===== config.mk =====
export PLATFORM = asap7
export DESIGN_NAME = mul_div_unit_flat
export DESIGN_NICKNAME = d
export VERILOG_FILES = /design/src/rtl/mul_div_unit_pkg.sv /design/src/rtl/mul_div_unit_if.sv /design/src/rtl/mdu_step.sv /design/src/rtl/mul_div_unit.sv /design/src/flat_wrapper.sv
export SDC_FILE = /design/constraint.sdc
export NUM_CORES = 1
export LEC_CHECK = 0
export ABC_CLOCK_PERIOD_IN_PS = 660
export BUFFER_PORTS_ARGS = -buffer_cell BUFx2_ASAP7_75t_R
export CAP_MARGIN = 20
export CELL_PAD_IN_SITES_DETAIL_PLACEMENT = 0
export CELL_PAD_IN_SITES_GLOBAL_PLACEMENT = 1
export CORE_MARGIN = 2
export CORE_UTILIZATION = 45
export CORNER = TC
export CTS_CLUSTER_SIZE = 8
export DETAILED_ROUTE_END_ITERATION = 8
export PLACE_DENSITY_LB_ADDON = 0.1
export SLEW_MARGIN = 40
export SYNTH_ARGS = -nofsm -noshare
export SYNTH_HDL_FRONTEND = slang
export SYNTH_SLANG_ARGS = --single-unit
export TNS_END_PERCENT = 5

===== constraint.sdc =====
# times in ps, capacitances in fF
create_clock -name clk -period 660 [get_ports clk]
set_clock_uncertainty 15 [all_clocks]
set_input_delay 132 -clock clk [delete_from_list [all_inputs] [get_ports clk]]
set_output_delay 132 -clock clk [all_outputs]
set_load 1 [all_outputs]

===== src/rtl/mul_div_unit_pkg.sv =====
// Shared constants for the multiply/divide unit: default width, op codes,
// FSM state encoding and small op-decode helpers.
package mul_div_unit_pkg;

    localparam int MDU_WIDTH = 32;

    localparam logic [1:0] MDU_MULTU = 2'b00;
    localparam logic [1:0] MDU_MULT  = 2'b01;
    localparam logic [1:0] MDU_DIVU  = 2'b10;
    localparam logic [1:0] MDU_DIV   = 2'b11;

    localparam logic [1:0] IDLE = 2'd0;
    localparam logic [1:0] CALC = 2'd1;
    localparam logic [1:0] FIX  = 2'd2;

    function automatic logic op_is_div(input logic [1:0] op);
        return op[1];
    endfunction

    function automatic logic op_is_signed(input logic [1:0] op);
        return op[0];
    endfunction

endpackage


===== src/rtl/mul_div_unit_if.sv =====
// Control-unit <-> multiply/divide unit bundle: operands, launch, MTHI/MTLO
// writes, and the Busy/Done/HI/LO return path.
interface mul_div_unit_if import mul_div_unit_pkg::*; #(
    parameter int WIDTH = MDU_WIDTH
);
    logic [WIDTH-1:0] A;
    logic [WIDTH-1:0] B;
    logic [1:0]       Op;
    logic             Start;
    logic             WrHi;
    logic             WrLo;
    logic [WIDTH-1:0] WrData;
    logic             Busy;
    logic             Done;
    logic [WIDTH-1:0] HI;
    logic [WIDTH-1:0] LO;

    modport master (
        output A, B, Op, Start, WrHi, WrLo, WrData,
        input  Busy, Done, HI, LO
    );

    modport slave (
        input  A, B, Op, Start, WrHi, WrLo, WrData,
        output Busy, Done, HI, LO
    );
endinterface


===== src/rtl/mdu_step.sv =====
// One iteration of the shift-add multiply / restoring divide datapath.
// The accumulator holds {hi, lo}: for multiply, the partial product high half
// and the not-yet-consumed multiplier bits; for divide, the partial remainder
// and the dividend bits being shifted into it. The quotient bit is returned
// separately (acc_nxt[0] is left clear in divide mode) and merged by the caller.
module mdu_step import mul_div_unit_pkg::*; #(
    parameter int WIDTH = MDU_WIDTH
) (
    input  logic                 div,
    input  logic [2*WIDTH-1:0]   acc,
    input  logic [WIDTH-1:0]     mag,
    output logic [2*WIDTH-1:0]   acc_nxt,
    output logic                 qbit
);

    logic [WIDTH:0] sum;
    logic [WIDTH:0] trial;
    logic [WIDTH:0] diff;

    // Multiply adds the multiplicand under the current multiplier bit and
    // shifts right; divide shifts the next dividend bit into the remainder
    // and keeps the trial difference only when it did not go negative.
    always_comb begin
        sum     = {1'b0, acc[2*WIDTH-1:WIDTH]} + {1'b0, (acc[0] ? mag : '0)};
        trial   = acc[2*WIDTH-1:WIDTH-1];
        diff    = trial - {1'b0, mag};
        qbit    = 1'b0;
        acc_nxt = '0;
        if (!div) begin
            acc_nxt = {sum, acc[WIDTH-1:1]};
        end else begin
            qbit    = ~diff[WIDTH];
            acc_nxt = {(qbit ? diff[WIDTH-1:0] : trial[WIDTH-1:0]),
                       acc[WIDTH-2:0], 1'b0};
        end
    end

endmodule


===== src/rtl/mul_div_unit.sv =====
// Multi-cycle MULT/MULTU/DIV/DIVU unit owning the architectural HI/LO pair.
// Operands are converted to magnitudes at launch, iterated one bit per cycle
// for WIDTH cycles, then sign-corrected in a single FIX cycle that writes HI/LO.
module mul_div_unit import mul_div_unit_pkg::*; #(
    parameter int WIDTH = MDU_WIDTH
) (
    input  logic          clk,
    input  logic          reset,
    mul_div_unit_if.slave bus
);

    localparam int              CW   = $clog2(WIDTH);
    localparam logic [CW-1:0]   LAST = CW'(WIDTH - 1);

    logic [1:0]           state;
    logic [CW-1:0]        cnt;
    logic [2*WIDTH-1:0]   acc;
    logic [WIDTH-1:0]     mag_q;
    logic [WIDTH-1:0]     a_q;
    logic                 div_q;
    logic                 neg_q;
    logic                 neg_r;
    logic                 dbz_q;
    logic                 done_q;
    logic [WIDTH-1:0]     hi_q;
    logic [WIDTH-1:0]     lo_q;

    logic                 a_neg;
    logic                 b_neg;
    logic [WIDTH-1:0]     abs_a;
    logic [WIDTH-1:0]     abs_b;
    logic [2*WIDTH-1:0]   step_acc;
    logic                 step_q;
    logic [2*WIDTH-1:0]   prod_fix;
    logic [WIDTH-1:0]     fix_hi;
    logic [WIDTH-1:0]     fix_lo;

    // Launch-time operand decode: signed ops work on magnitudes.
    always_comb begin
        a_neg = op_is_signed(bus.Op) & bus.A[WIDTH-1];
        b_neg = op_is_signed(bus.Op) & bus.B[WIDTH-1];
        abs_a = a_neg ? -bus.A : bus.A;
        abs_b = b_neg ? -bus.B : bus.B;
    end

    mdu_step #(.WIDTH(WIDTH)) u_step (
        .div     (div_q),
        .acc     (acc),
        .mag     (mag_q),
        .acc_nxt (step_acc),
        .qbit    (step_q)
    );

    // Sign correction of the finished magnitude result; divide-by-zero
    // bypasses it so that HI returns the raw dividend and LO all ones.
    always_comb begin
        prod_fix = neg_q ? -acc : acc;
        fix_hi   = prod_fix[2*WIDTH-1:WIDTH];
        fix_lo   = prod_fix[WIDTH-1:0];
        if (div_q) begin
            fix_lo = neg_q ? -acc[WIDTH-1:0] : acc[WIDTH-1:0];
            fix_hi = neg_r ? -acc[2*WIDTH-1:WIDTH] : acc[2*WIDTH-1:WIDTH];
            if (dbz_q) begin
                fix_hi = a_q;
                fix_lo = '1;
            end
        end
    end

    // FSM, iteration counter and operand/accumulator registers.
    always_ff @(posedge clk) begin
        if (reset) begin
            state  <= IDLE;
            cnt    <= '0;
            acc    <= '0;
            mag_q  <= '0;
            a_q    <= '0;
            div_q  <= 1'b0;
            neg_q  <= 1'b0;
            neg_r  <= 1'b0;
            dbz_q  <= 1'b0;
            done_q <= 1'b0;
        end else begin
            done_q <= 1'b0;
            case (state)
                IDLE: begin
                    if (bus.Start) begin
                        div_q <= op_is_div(bus.Op);
                        neg_q <= a_neg ^ b_neg;
                        neg_r <= a_neg;
                        dbz_q <= op_is_div(bus.Op) && (bus.B == '0);
                        a_q   <= bus.A;
                        if (op_is_div(bus.Op)) begin
                            acc   <= {{WIDTH{1'b0}}, abs_a};
                            mag_q <= abs_b;
                        end else begin
                            acc   <= {{WIDTH{1'b0}}, abs_b};
                            mag_q <= abs_a;
                        end
                        cnt   <= '0;
                        state <= CALC;
                    end
                end
                CALC: begin
                    acc <= step_acc | {{(2*WIDTH-1){1'b0}}, step_q};
                    cnt <= cnt + CW'(1);
                    if (cnt == LAST) state <= FIX;
                end
                FIX: begin
                    state  <= IDLE;
                    done_q <= 1'b1;
                end
                default: state <= IDLE;
            endcase
        end
    end

    // HI/LO: result writeback from FIX, MTHI/MTLO only while idle.
    always_ff @(posedge clk) begin
        if (reset) begin
            hi_q <= '0;
            lo_q <= '0;
        end else if (state == FIX) begin
            hi_q <= fix_hi;
            lo_q <= fix_lo;
        end else if (state == IDLE) begin
            if (bus.WrHi) hi_q <= bus.WrData;
            if (bus.WrLo) lo_q <= bus.WrData;
        end
    end

    assign bus.Busy = (state != IDLE);
    assign bus.Done = done_q;
    assign bus.HI   = hi_q;
    assign bus.LO   = lo_q;

endmodule

===== src/flat_wrapper.sv =====
// flat-port wrapper written by rule: the top's interface ports become plain ports
module mul_div_unit_flat import mul_div_unit_pkg::*;
#(
    parameter int WIDTH = MDU_WIDTH
)
  (clk, reset, bus_A, bus_B, bus_Op, bus_Start, bus_WrHi, bus_WrLo, bus_WrData, bus_Busy, bus_Done, bus_HI, bus_LO);
  mul_div_unit_if #(.WIDTH(WIDTH)) bus_i ();
  input  logic clk;
  input  logic reset;
  input wire logic [$bits(bus_i.A)-1:0] bus_A;
  input wire logic [$bits(bus_i.B)-1:0] bus_B;
  input wire logic [$bits(bus_i.Op)-1:0] bus_Op;
  input wire logic [$bits(bus_i.Start)-1:0] bus_Start;
  input wire logic [$bits(bus_i.WrHi)-1:0] bus_WrHi;
  input wire logic [$bits(bus_i.WrLo)-1:0] bus_WrLo;
  input wire logic [$bits(bus_i.WrData)-1:0] bus_WrData;
  output wire logic [$bits(bus_i.Busy)-1:0] bus_Busy;
  output wire logic [$bits(bus_i.Done)-1:0] bus_Done;
  output wire logic [$bits(bus_i.HI)-1:0] bus_HI;
  output wire logic [$bits(bus_i.LO)-1:0] bus_LO;
  assign bus_i.A = bus_A;
  assign bus_i.B = bus_B;
  assign bus_i.Op = bus_Op;
  assign bus_i.Start = bus_Start;
  assign bus_i.WrHi = bus_WrHi;
  assign bus_i.WrLo = bus_WrLo;
  assign bus_i.WrData = bus_WrData;
  assign bus_Busy = bus_i.Busy;
  assign bus_Done = bus_i.Done;
  assign bus_HI = bus_i.HI;
  assign bus_LO = bus_i.LO;
  mul_div_unit #(.WIDTH(WIDTH)) u_core (.clk(clk), .reset(reset), .bus(bus_i));
endmodule

Word-level counts from Yosys, hierarchy flattened
Index checks and enable logic that the tools add are counted.
{"block": "totals", "wordCells": 72, "output_inout_bits": 66, "input_bits": 103, "ff_bits": 204}
{"block": "op_classes", "n_mux": 29, "eq_ne": 5, "n_addsub": 8, "reduce_logical": 13, "n_bitwise": 5}
{"cell": "$mux 32", "count": 18}
{"cell": "$mux 64", "count": 3}
{"cell": "$neg 32->32", "count": 4}
{"cell": "$pmux 64 s2", "count": 1}
{"cell": "$neg 64->64", "count": 1}
{"cell": "$or 64x1->64", "count": 1}
{"cell": "$add 32x32->33", "count": 1}
{"cell": "$sub 33x32->33", "count": 1}
{"cell": "$logic_not 32->1", "count": 1}
{"cell": "$pmux 5 s2", "count": 1}
{"cell": "$reduce_and 2->1", "count": 5}
{"cell": "$reduce_bool 2->1", "count": 5}
{"cell": "$add 5x1->5 const B", "count": 1}
{"cell": "$eq 5x5->1 const B", "count": 1}
{"cell": "$mux 5", "count": 1}
{"cell": "$mux 2", "count": 2}
{"cell": "$pmux 2 s2", "count": 1}
{"cell": "$and 1x1->1", "count": 2}
{"cell": "$eq 2x1->1 const B", "count": 1}
{"cell": "$eq 2x2->1 const B", "count": 1}
{"cell": "$logic_not 2->1", "count": 1}
{"cell": "$mux 1", "count": 2}
{"cell": "$ne 2x1->1 const B", "count": 1}
{"cell": "$ne 2x2->1 const B", "count": 1}
{"cell": "3 further kinds", "count": 3}

Logic depth before layout (Yosys ltp)
Gate-level depths: netlist of the first run.
{"block": "depth", "depth_word": 5, "ltp_mapped": 18}

Modules after synthesis
A second synthesis of the first run with hierarchy kept.
{"block": "hier_totals", "hier_cells": 2757, "hier_area_um2": 316.765}
{"mod": "mul_div_unit", "cells_each": 1756, "seq_area_each_um2": 59.486, "area_per_inst_um2": 211.964, "n_inst": 1}
{"mod": "mdu_step", "cells_each": 1001, "seq_area_each_um2": 0.000, "area_per_inst_um2": 104.801, "n_inst": 1}

Worst setup path after synthesis of the first run
Ideal clock, no wire load.
{"block": "synth_path", "path_type": "flip-flop to flip-flop", "from": "register u_core.acc[0]", "to": "register u_core.acc[59]", "period_less_slack_ps": 622.3, "setup_time_ps": 20.4, "stages_incl_launch_ff": 19, "arrival_time_ps": 586.9, "setup_slack_ps": 37.7, "n_path_buf": 6, "path_cell_list": "DFFHQNx1 -> BUFx2 -> BUFx2 -> BUFx2 -> BUFx2 -> BUFx2 -> BUFx2 -> OR2x2 -> FAx1 -> INVx1 -> OR4x1 -> OA21x2 -> AO21x1 -> AO21x1 -> OA211x2 -> OAI21x1 -> AO21x1 -> XOR2x2 -> AO221x1"}
{"block": "synth_via", "elab_chain_len": 5}
{"item": "start, declared", "line": "mul_div_unit.sv:17", "rtl": "logic [2*WIDTH-1:0] acc;"}
{"item": "start signal, assigned", "line": "mul_div_unit.sv:94", "rtl": "acc <= {{WIDTH{1'b0}}, abs_a};"}
{"item": "start signal, assigned", "line": "mul_div_unit.sv:97", "rtl": "acc <= {{WIDTH{1'b0}}, abs_b};"}
{"item": "start signal, assigned", "line": "mul_div_unit.sv:105", "rtl": "acc <= step_acc | {{(2*WIDTH-1){1'b0}}, step_q};"}
{"item": "$mux 32", "line": "mdu_step.sv:24", "rtl": "sum = {1'b0, acc[2*WIDTH-1:WIDTH]} + {1'b0, (acc[0] ? mag : '0)};"}
{"item": "$add 32x32->33", "line": "mdu_step.sv:24"}
{"item": "$mux 64", "line": "mdu_step.sv:29", "rtl": "if (!div) begin"}
{"item": "$or 64x1->64", "line": "mul_div_unit.sv:105"}
{"item": "$pmux 64 s2", "line": "mul_div_unit.sv:85", "rtl": "case (state)"}
Every way passes these cells.
A chain may end at the register's enable or synchronous reset.

Worst setup path after layout of the first run
{"block": "layout_path", "from": "register u_core.acc[0]", "to": "register u_core.hi_q[17], in the netlist u_core.bus.HI[17]"}
{"block": "layout_via", "elab_chain_len": 4}
{"item": "$neg 64->64", "line": "mul_div_unit.sv:57", "rtl": "prod_fix = neg_q ? -acc : acc;"}
{"item": "$mux 64", "line": "mul_div_unit.sv:57"}
{"item": "$mux 32", "line": "mul_div_unit.sv:60", "rtl": "if (div_q) begin"}
{"item": "$mux 32", "line": "mul_div_unit.sv:123", "rtl": "end else if (state == FIX) begin"}
{"item": "end signal, assigned", "line": "mul_div_unit.sv:124", "rtl": "hi_q <= fix_hi;"}
{"item": "end signal, assigned", "line": "mul_div_unit.sv:127", "rtl": "if (bus.WrHi) hi_q <= bus.WrData;"}
{"item": "end, declared", "line": "mul_div_unit.sv:25", "rtl": "logic [WIDTH-1:0] hi_q;"}
Every way passes these cells.

==> run metrics, run 1 <==
hold_buf cts=0; Period minus WS final=564 ps; Starting Density=45.5%; final worst slack=95.6 ps; setup repair bufs after CTS=0; normalized max-slew margin=40.4%; Net Sw Power=0.513 mW; antenna-violating nets left=0; reg2reg start=u_core.acc[0]; clock latency at the later pin of the worst-skew pair=104 ps; initial drt markers=766; synthesized net count=between 2000 and 3000; CTS H-Tree Depth=1; post-synthesis cell type count=42; Inst Count DP=2860; GRT overflow=0; share of layout cells above drive strength 1=46.3%; total power=1.54 mW; Main synth FF type=DFFHQNx1; first-pass GRT wire length=14000 um; die height=around 30 um; critical path class=register to register; Post-Syn Area=307 um^2; ys async rst share=0%; vias in the first global route=21501; GRT Util Overall=12.5%; Critical Path RT=732 ps; R2R setup slack=between 90 and 100 ps; diode count=0; P&R area growth vs syn=7.09%; data arrival time of the critical path=637 ps; M2 WL=4040 um; r2r endpoint=u_core.bus.HI[17]; Worst Tran Pin Value=191 ps; fmax=1770 MHz; Post-Syn Area per Cell=approximately 0.12 um^2; total clock buffers created by CTS=29; status=finished clean; Hold Startpoint=reset; P_leak=315 nW; die area=908 um^2; CTS resizes=0; clk sink count=204; Worst-path clk slew=11 ps; CTS tree=done; synth top area cells=DFFHQNx1 (19%), XNOR2x2 (14%), AO21x1 (7.1%); DRC Markers=0; setup TNS=0 ps; Root Buffer=BUFx8; routed wire length=between 9000 and 10000 um; Critical Path Source Type=register; Finished Layout Cells=between 2000 and 3000; Die X=30.1 um; Clk pwr share=32.9%; Layout Nets=2761; Top Ports=169; CP Max Fanout=22; Mapped Cells=~2600; IO buf count=around 170; Final Util=48.8%; Synth Register Bits=204; M3 WL post-DR=4700 um; via count=between 20000 and 30000; CP endpoint=u_core.bus.HI[17]; Post-Place Worst Slack=between 70 and 80 ps; Worst R2R Path Depth=10; average wire per standard cell=~3.4 um; synthesis warning total=1; Max clock buf depth=3; Max Cap Violations=0; GPL Wtd Cong=0.636; Flop pwr share=30.6%; max-slew violations=0; Power per Cell Area=4670 nW/um^2; combinational power share=between 30 and 40%; Peak VDD IR=3510 uV; Finish-stage setup viols=0; Post-Layout Inst Area=329 um^2; num rows=96; post-synth top area cell=DFFHQNx1; crit share post-route=85.5%; Fin. Hold Viols=0; Setup crit start=u_core.acc[0]; WHS=47.7 ps; sw frac=roughly a third; RSZ-0062 raised after global routing=no; Placeable Area=675 um^2; detailed placement HPWL=7560 um; pin count of the biggest net entering global routing=90; most frequent cells in the layout=XNOR2x2 (261), AO21x1 (249), DFFHQNx1 (201); Via density=8.85; Post-DP Area=approximately 320 um^2; first-pass iteration count of the detailed router=4; area share of the largest cell type after synthesis=roughly a fifth; Pint=1.02 mW; commonest non-fill, non-tap cell in the layout=XNOR2x2; Worst setup EP type=register; worst hold path type=input pin to register; M4 wire len=1030 um; sequential-to-total area share from yosys stat=slightly below 20%
-- registers in the layout (all words and copies together) (netlist names), 2 cells and up --
signal         flops
u_core.bus.LO     32
u_core.a_q        32
u_core.cnt         5
u_core.mag_q      32
u_core.bus.HI     32
u_core.acc        64
u_core.state       2
-- power by group through the flow --
| stage | Sequential, mW | Combinational, mW | Clock (mW) |
|---|---|---|---|
| 2_1_floorplan | 0.444 | 0.488 | 0 |
| 3_3_place_gp | 0.479 | 0.546 | 0 |
| 3_5_place_dp | 0.479 | 0.549 | 0 |
| 4_1_cts | 0.470 | 0.551 | 0.507 |
| 5_1_grt | 0.472 | 0.579 | 0.522 |
| 6_report | 0.470 | 0.560 | 0.506 |
-- worst min-delay path by stage --
stage / end / slack (ps) / cells after the start
floorplan: u_core.bus.LO[23] / 49 / 2
detailed placement: u_core.bus.LO[23] / 52 / 2
global placement: u_core.bus.LO[23] / 51 / 2
CTS: u_core.cnt[3] / 42 / 2
global route: u_core.a_q[22] / 45 / 2
finish: u_core.cnt[3] / 48 / 2
-- cell type report --
cell class	instances	area, um^2
Inverter	200	8.78
Clock inverter	2	0.510
Multi-Input combinational cell	1984	222
Fill cell	3708	346
Sequential cell	204	59.5
Tap cell	241	7.03
Clock buffer	52	10.5
Timing Repair Buffer	237	20.6
-- cells in the mapped netlist, types with 25 or more instances --
| cell type | instances |
|---|---|
| OR2x2 | 103 |
| NOR2x1 | 125 |
| BUFx2 | 225 |
| XOR2x2 | 27 |
| AO21x1 | 249 |
| AO32x1 | 25 |
| AND3x1 | 71 |
| OAI21x1 | 27 |
| OA211x2 | 178 |
| AOI21x1 | 27 |
| XNOR2x2 | 261 |
| MAJx2 | 42 |
| INVx1 | 200 |
| OR3x1 | 96 |
| DFFHQNx1 | 204 |
| AO221x1 | 64 |
| AND2x2 | 165 |
| OA21x2 | 129 |
| NAND2x1 | 166 |
| OR4x1 | 35 |
| AND4x1 | 34 |
| AOI211x1 | 47 |
-- routing by layer --
layer	vias up	part of all wire (%)	GRT usage [%]
M1	9296	-	-
M2	14705	41	30.5
M3	1680	47	25.0
M4	149	10	3.31
M5	0	1.9	1.66
M6	0	0	0
M7	-	0	0
-- critical path: stages, from the launching register on --
cell and delay, ps:
DFFHQNx3 98, AND5x1 58, AND4x1 50, AND4x1 66, AND4x1 55, AND5x1 63
AO21x1 30, XNOR2x2 35, AO21x1 20, OR2x2 23, OA211x2 35
-- cell families after synthesis --
| family | share of synthesized area [%] |
|---|---|
| XOR/XNOR | 15.3 |
| buffers and inverters | 8.37 |
| adder cells (fa/ha/maj) | 1.93 |
| flip-flops | 19.4 |
| AO/OA/AOI/OAI | 30.7 |
| AND/OR/NAND/NOR | 24.4 |
(Power assumes the default switching activity.)
==> run 2: changes to the inputs <==
- CORE_ASPECT_RATIO: default -> 1.1
==> run metrics, run 2 (synthesized netlist as in run 1, its figures left out) <==
Max Cap Violations=0 (unchanged); fmax=1780 MHz (was 1770 MHz); Largest register FFs=64 (unchanged); most frequent cells in the layout=XNOR2x2 (261), AO21x1 (249), DFFHQNx1 (201) (unchanged); Starting Density=45.8% (was 45.5%); Max clock buf depth=3 (unchanged); Critical Path RT=734 ps (was 732 ps); CTS resizes=0 (unchanged); Worst Tran Pin Value=202 ps (was 191 ps); Fin. Hold Viols=0 (unchanged); GPL Wtd Cong=0.621 (was 0.636); Post-DP Area=316 um^2 (about the same); die height=31.4 um (was 30.1 um); clk sink count=204 (unchanged); via count=26036 (was 25830); max-slew violations=0 (unchanged); total clock buffers created by CTS=29 (unchanged); GRT Util Overall=12.7% (was 12.5%); routed wire length=10200 um (was 9970 um); Worst setup EP type=register (unchanged); normalized max-slew margin=36.8% (was 40.4%); M4 usage in global routing=3.09% (was 3.31%); Reg with most FFs=u_core.acc (unchanged); Post-Layout Inst Area=329 um^2 (about the same); diode count=0 (unchanged); Peak VDD IR=2760 uV (was 3510 uV); DRC Markers=0 (unchanged); initial drt markers=717 (was 766); CTS tree=done (unchanged); Die X=28.9 um (was 30.1 um); data arrival time of the critical path=637 ps (about the same); Root Buffer=BUFx8 (unchanged); Top Ports=169 (unchanged); average wire per standard cell=3.52 um (was 3.41 um); GRT overflow=0 (unchanged); Layout Nets=2780 (was 2761); commonest non-fill, non-tap cell in the layout=XNOR2x2 (unchanged); num rows=100 (was 96); critical path class=register to register (unchanged); hold_buf cts=0 (unchanged); RSZ-0062 raised after global routing=no (unchanged); IO buf count=168 (unchanged); status=finished clean (unchanged); Finish-stage setup viols=0 (unchanged); GR Layer Usage M3=25.5% (was 25.0%); crit share post-route=85.3% (was 85.5%); Placeable Area=671 um^2 (was 675 um^2); antenna-violating nets left=0 (unchanged); detailed placement HPWL=7770 um (was 7560 um); Most Crowded Layer GR=M2 (unchanged); Critical Path Source Type=register (unchanged); first-pass GRT wire length=14200 um (was 14000 um); Worst-path clk slew=11 ps (about the same); Via density=9.02 (was 8.85); setup repair bufs after CTS=0 (unchanged); P&R area growth vs syn=7.05% (was 7.09%); Period minus WS final=563 ps (was 564 ps); share of layout cells above drive strength 1=46.5% (was 46.3%); Power per Cell Area=4630 nW/um^2 (was 4670 nW/um^2); Final Util=49.0% (was 48.8%); M2 global-route usage=30.6% (was 30.5%); total power=1.52 mW (was 1.54 mW); worst hold path type=register to register (was input pin to register); die area=908 um^2 (about the same); clock latency at the later pin of the worst-skew pair=104 ps (about the same); CTS H-Tree Depth=1 (unchanged); setup TNS=0 ps (unchanged); WHS=52.0 ps (was 47.7 ps); pin count of the biggest net entering global routing=96 (was 90); vias in the first global route=21642 (was 21501); CP Max Fanout=51 (was 22); first-pass iteration count of the detailed router=4 (unchanged); P_leak=318 nW (was 315 nW)
## run 2: cell count changes in the layout (fill, tap and decap cells not counted)
cell     delta
BUFx12f     +1
BUFx12      -1
BUFx2      -10
BUFx4f      +2
BUFx16f     +1
BUFx6f      -3
BUFx3      +19
## run 2: cell type report
type                            count  area [um^2]
Clock buffer                       42         9.81
Clock inverter                      2        0.510
Fill cell                        3622          342
Inverter                          200         8.78
Multi-Input combinational cell   1984          222
Sequential cell                   204         59.5
Tap cell                          200         5.83
Timing Repair Buffer              256         22.4
## run 2: worst paths after layout
kind	cells past startpoint	startpoint	slack (ps)	endpoint
setup reg to reg	11	u_core.acc[0]	97	u_core.acc[59]
setup / recovery	11	u_core.acc[0]	97	u_core.acc[59]
hold / removal	2	u_core.bus.LO[23]	52	u_core.bus.LO[23]
hold reg to reg	2	u_core.bus.LO[23]	52	u_core.bus.LO[23]
## run 2: routing by layer
layer  wire (um)  up-vias
M2          4000    14609
M4          1050      186
M5           246        0
M7             0        -
M1             -     9324
M3          4860     1917
M6             0        0
## run 2: report_power, final
| part | switching [mW] | leakage, nW | internal (mW) |
|---|---|---|---|
| Combinational | 0.280 | 257 | 0.291 |
| Sequential | 0.0543 | 46.1 | 0.414 |
| Clock | 0.178 | 15.4 | 0.307 |
| Total | 0.512 | 318 | 1.01 |
## run 2: through the flow
step                cells  worst slack [ps]
floorplan            2619              37.7
global placement     2828              54.9
detailed placement   2837              54.9
CTS                  2881               117
global route         2888              91.7
finish               2888              97.3
## run 2: critical path, stage by stage (launching register included)
cell and delay (ps):
DFFHQNx3 95, BUFx6f 42, BUFx24 49, OR5x1 52
AND3x1 30, OR4x1 41, OA22x2 27, OA211x2 45
OAI21x1 21, AO21x1 31, XOR2x2 30, AO221x1 30
==> run 3: changes to the inputs <==
- CORE_MARGIN: 2 -> 0.75
==> run metrics, run 3 (synthesized netlist as in run 1, its figures left out) <==
Post-Place Worst Slack=52.0 ps (was 54.9 ps); CTS tree=done (unchanged); routed wire length=10100 um (was 10200 um); GRT overflow=0 (unchanged); M4 wire len=907 um (was 1050 um); total power=1.54 mW (was 1.52 mW); total clock buffers created by CTS=29 (unchanged); Top Ports=169 (unchanged); detailed placement HPWL=7680 um (was 7770 um); Placeable Area=679 um^2 (was 671 um^2); Fill cells=3626 (was 3622); Via density=8.93 (was 9.02); first-pass iteration count of the detailed router=4 (unchanged); diode count=0 (unchanged); Setup crit start=u_core.acc[0] (unchanged); hold_buf cts=0 (unchanged); pin count of the biggest net entering global routing=96 (unchanged); via count=25833 (was 26036); critical path class=register to register (unchanged); Max Cap Violations=0 (unchanged); Inst Count DP=2836 (was 2837); vias in the first global route=21891 (was 21642); die area=763 um^2 (was 908 um^2); Reg with most FFs=u_core.acc (unchanged); Post-DP Area=317 um^2 (was 316 um^2); most frequent cells in the layout=XNOR2x2 (261), AO21x1 (249), DFFHQNx1 (200) (was XNOR2x2 (261), AO21x1 (249), DFFHQNx1 (201)); die height=28.9 um (was 31.4 um); worst hold path type=register to register (unchanged); clock latency at the later pin of the worst-skew pair=103 ps (was 104 ps); CTS resizes=0 (unchanged); average wire per standard cell=3.48 um (was 3.52 um); Worst-path clk slew=11 ps (about the same); clk sink count=204 (unchanged); commonest non-fill, non-tap cell in the layout=XNOR2x2 (unchanged); RSZ-0062 raised after global routing=no (unchanged); P&R area growth vs syn=7.18% (was 7.05%); r2r endpoint=u_core.acc[62] (was u_core.acc[59]); M2 WL=4000 um (about the same); hold depth=2 (unchanged); final worst slack=105 ps (was 97.3 ps); Layout Nets=2772 (was 2780); Largest register FFs=64 (unchanged); share of layout cells above drive strength 1=46.6% (was 46.5%); Worst setup EP type=register (unchanged); Worst R2R Path Depth=12 (was 11); setup repair bufs after CTS=0 (unchanged); num rows=101 (was 100); CP Max Fanout=67 (was 51); M3 WL post-DR=4950 um (was 4860 um); DRC Markers=0 (unchanged); Die X=26.4 um (was 28.9 um); reg2reg start=u_core.acc[0] (unchanged); Starting Density=45.3% (was 45.8%); status=finished clean (unchanged); Peak VDD IR=3290 uV (was 2760 uV); Max clock buf depth=3 (unchanged); GPL Wtd Cong=0.606 (was 0.621); Power per Cell Area=4690 nW/um^2 (was 4630 nW/um^2); data arrival time of the critical path=621 ps (was 637 ps); first-pass GRT wire length=14100 um (was 14200 um); Hold Startpoint=u_core.bus.LO[23] (unchanged); antenna-violating nets left=0 (unchanged); Root Buffer=BUFx8 (unchanged); crit share post-route=84.0% (was 85.3%); IO buf count=168 (unchanged); initial drt markers=725 (was 717); normalized max-slew margin=38.7% (was 36.8%); max-slew violations=0 (unchanged); GRT Util Overall=15.2% (was 12.7%); fmax=1800 MHz (was 1780 MHz); CTS H-Tree Depth=1 (unchanged); Period minus WS final=555 ps (was 563 ps); Post-Layout Inst Area=329 um^2 (about the same); WHS Endpoint=u_core.bus.LO[23] (unchanged); P_leak=318 nW (about the same); Fin. Hold Viols=0 (unchanged); Finished Layout Cells=2892 (was 2888); Worst Tran Pin Value=196 ps (was 202 ps); R2R setup slack=105 ps (was 97 ps); Finish-stage setup viols=0 (unchanged); Critical Path RT=726 ps (was 734 ps); setup TNS=0 ps (unchanged); Critical Path Source Type=register (unchanged)
[run 3: stage by stage]
step / hold slack, ps / utilization [%]
global placement: 51.1 / 46.4
CTS: 48.8 / 48.4
finish: 51.6 / 48.5
detailed placement: 51.2 / 46.8
global route: 47.5 / 48.5
floorplan: 48.5 / -
[run 3: worst max-delay path, stage by stage (launching register included)]
cell and delay (ps):
DFFHQNx3 89, BUFx6f 42, BUFx6f 64, NOR2x1 21
XNOR2x2 36, NAND2x1 14, AO21x1 29, OA21x2 28
OA221x2 36, AO21x1 26, XOR2x2 28, AO21x1 23
OAI22x1 15
[run 3: report_power, final]
| part | switching, mW | total, mW | internal, mW |
|---|---|---|---|
| Combinational | 0.285 | 0.575 | 0.290 |
| Sequential | 0.0498 | 0.463 | 0.413 |
| Clock | 0.184 | 0.505 | 0.321 |
| Total | 0.519 | 1.54 | 1.02 |
[run 3: how the worst max path moves through the flow]
stage          depth (start not counted)           endpoint  slack, ps
4_1_cts                               10  u_core.bus.HI[17]        121
3_3_place_gp                          11     u_core.acc[26]         51
3_5_place_dp                          11     u_core.acc[26]         52
5_1_grt                               12     u_core.acc[61]         97
6_report                              12     u_core.acc[62]        105
2_1_floorplan                         18     u_core.acc[59]         38
[run 3: metal layers]
layer	GRT usage [%]	part of all wire (%)	up-vias
M1	-	-	9319
M2	36.4	40	14680
M3	31.8	49	1648
M4	3.17	9.0	186
M5	2.21	2.0	0
M6	0	0	0
M7	0	0	-
[run 3: area by class of cell]
cell class,instances,area (um^2),share of cell area [%]
well taps,202,5.89,1.79
repair buffers,248,22.0,6.67
multi-input cells,1984,222,67.4
inverters,200,8.78,2.67
clock buffers,52,10.5,3.20
flip-flops and latches,204,59.6,18.1
clock inverters,2,0.510,0.155
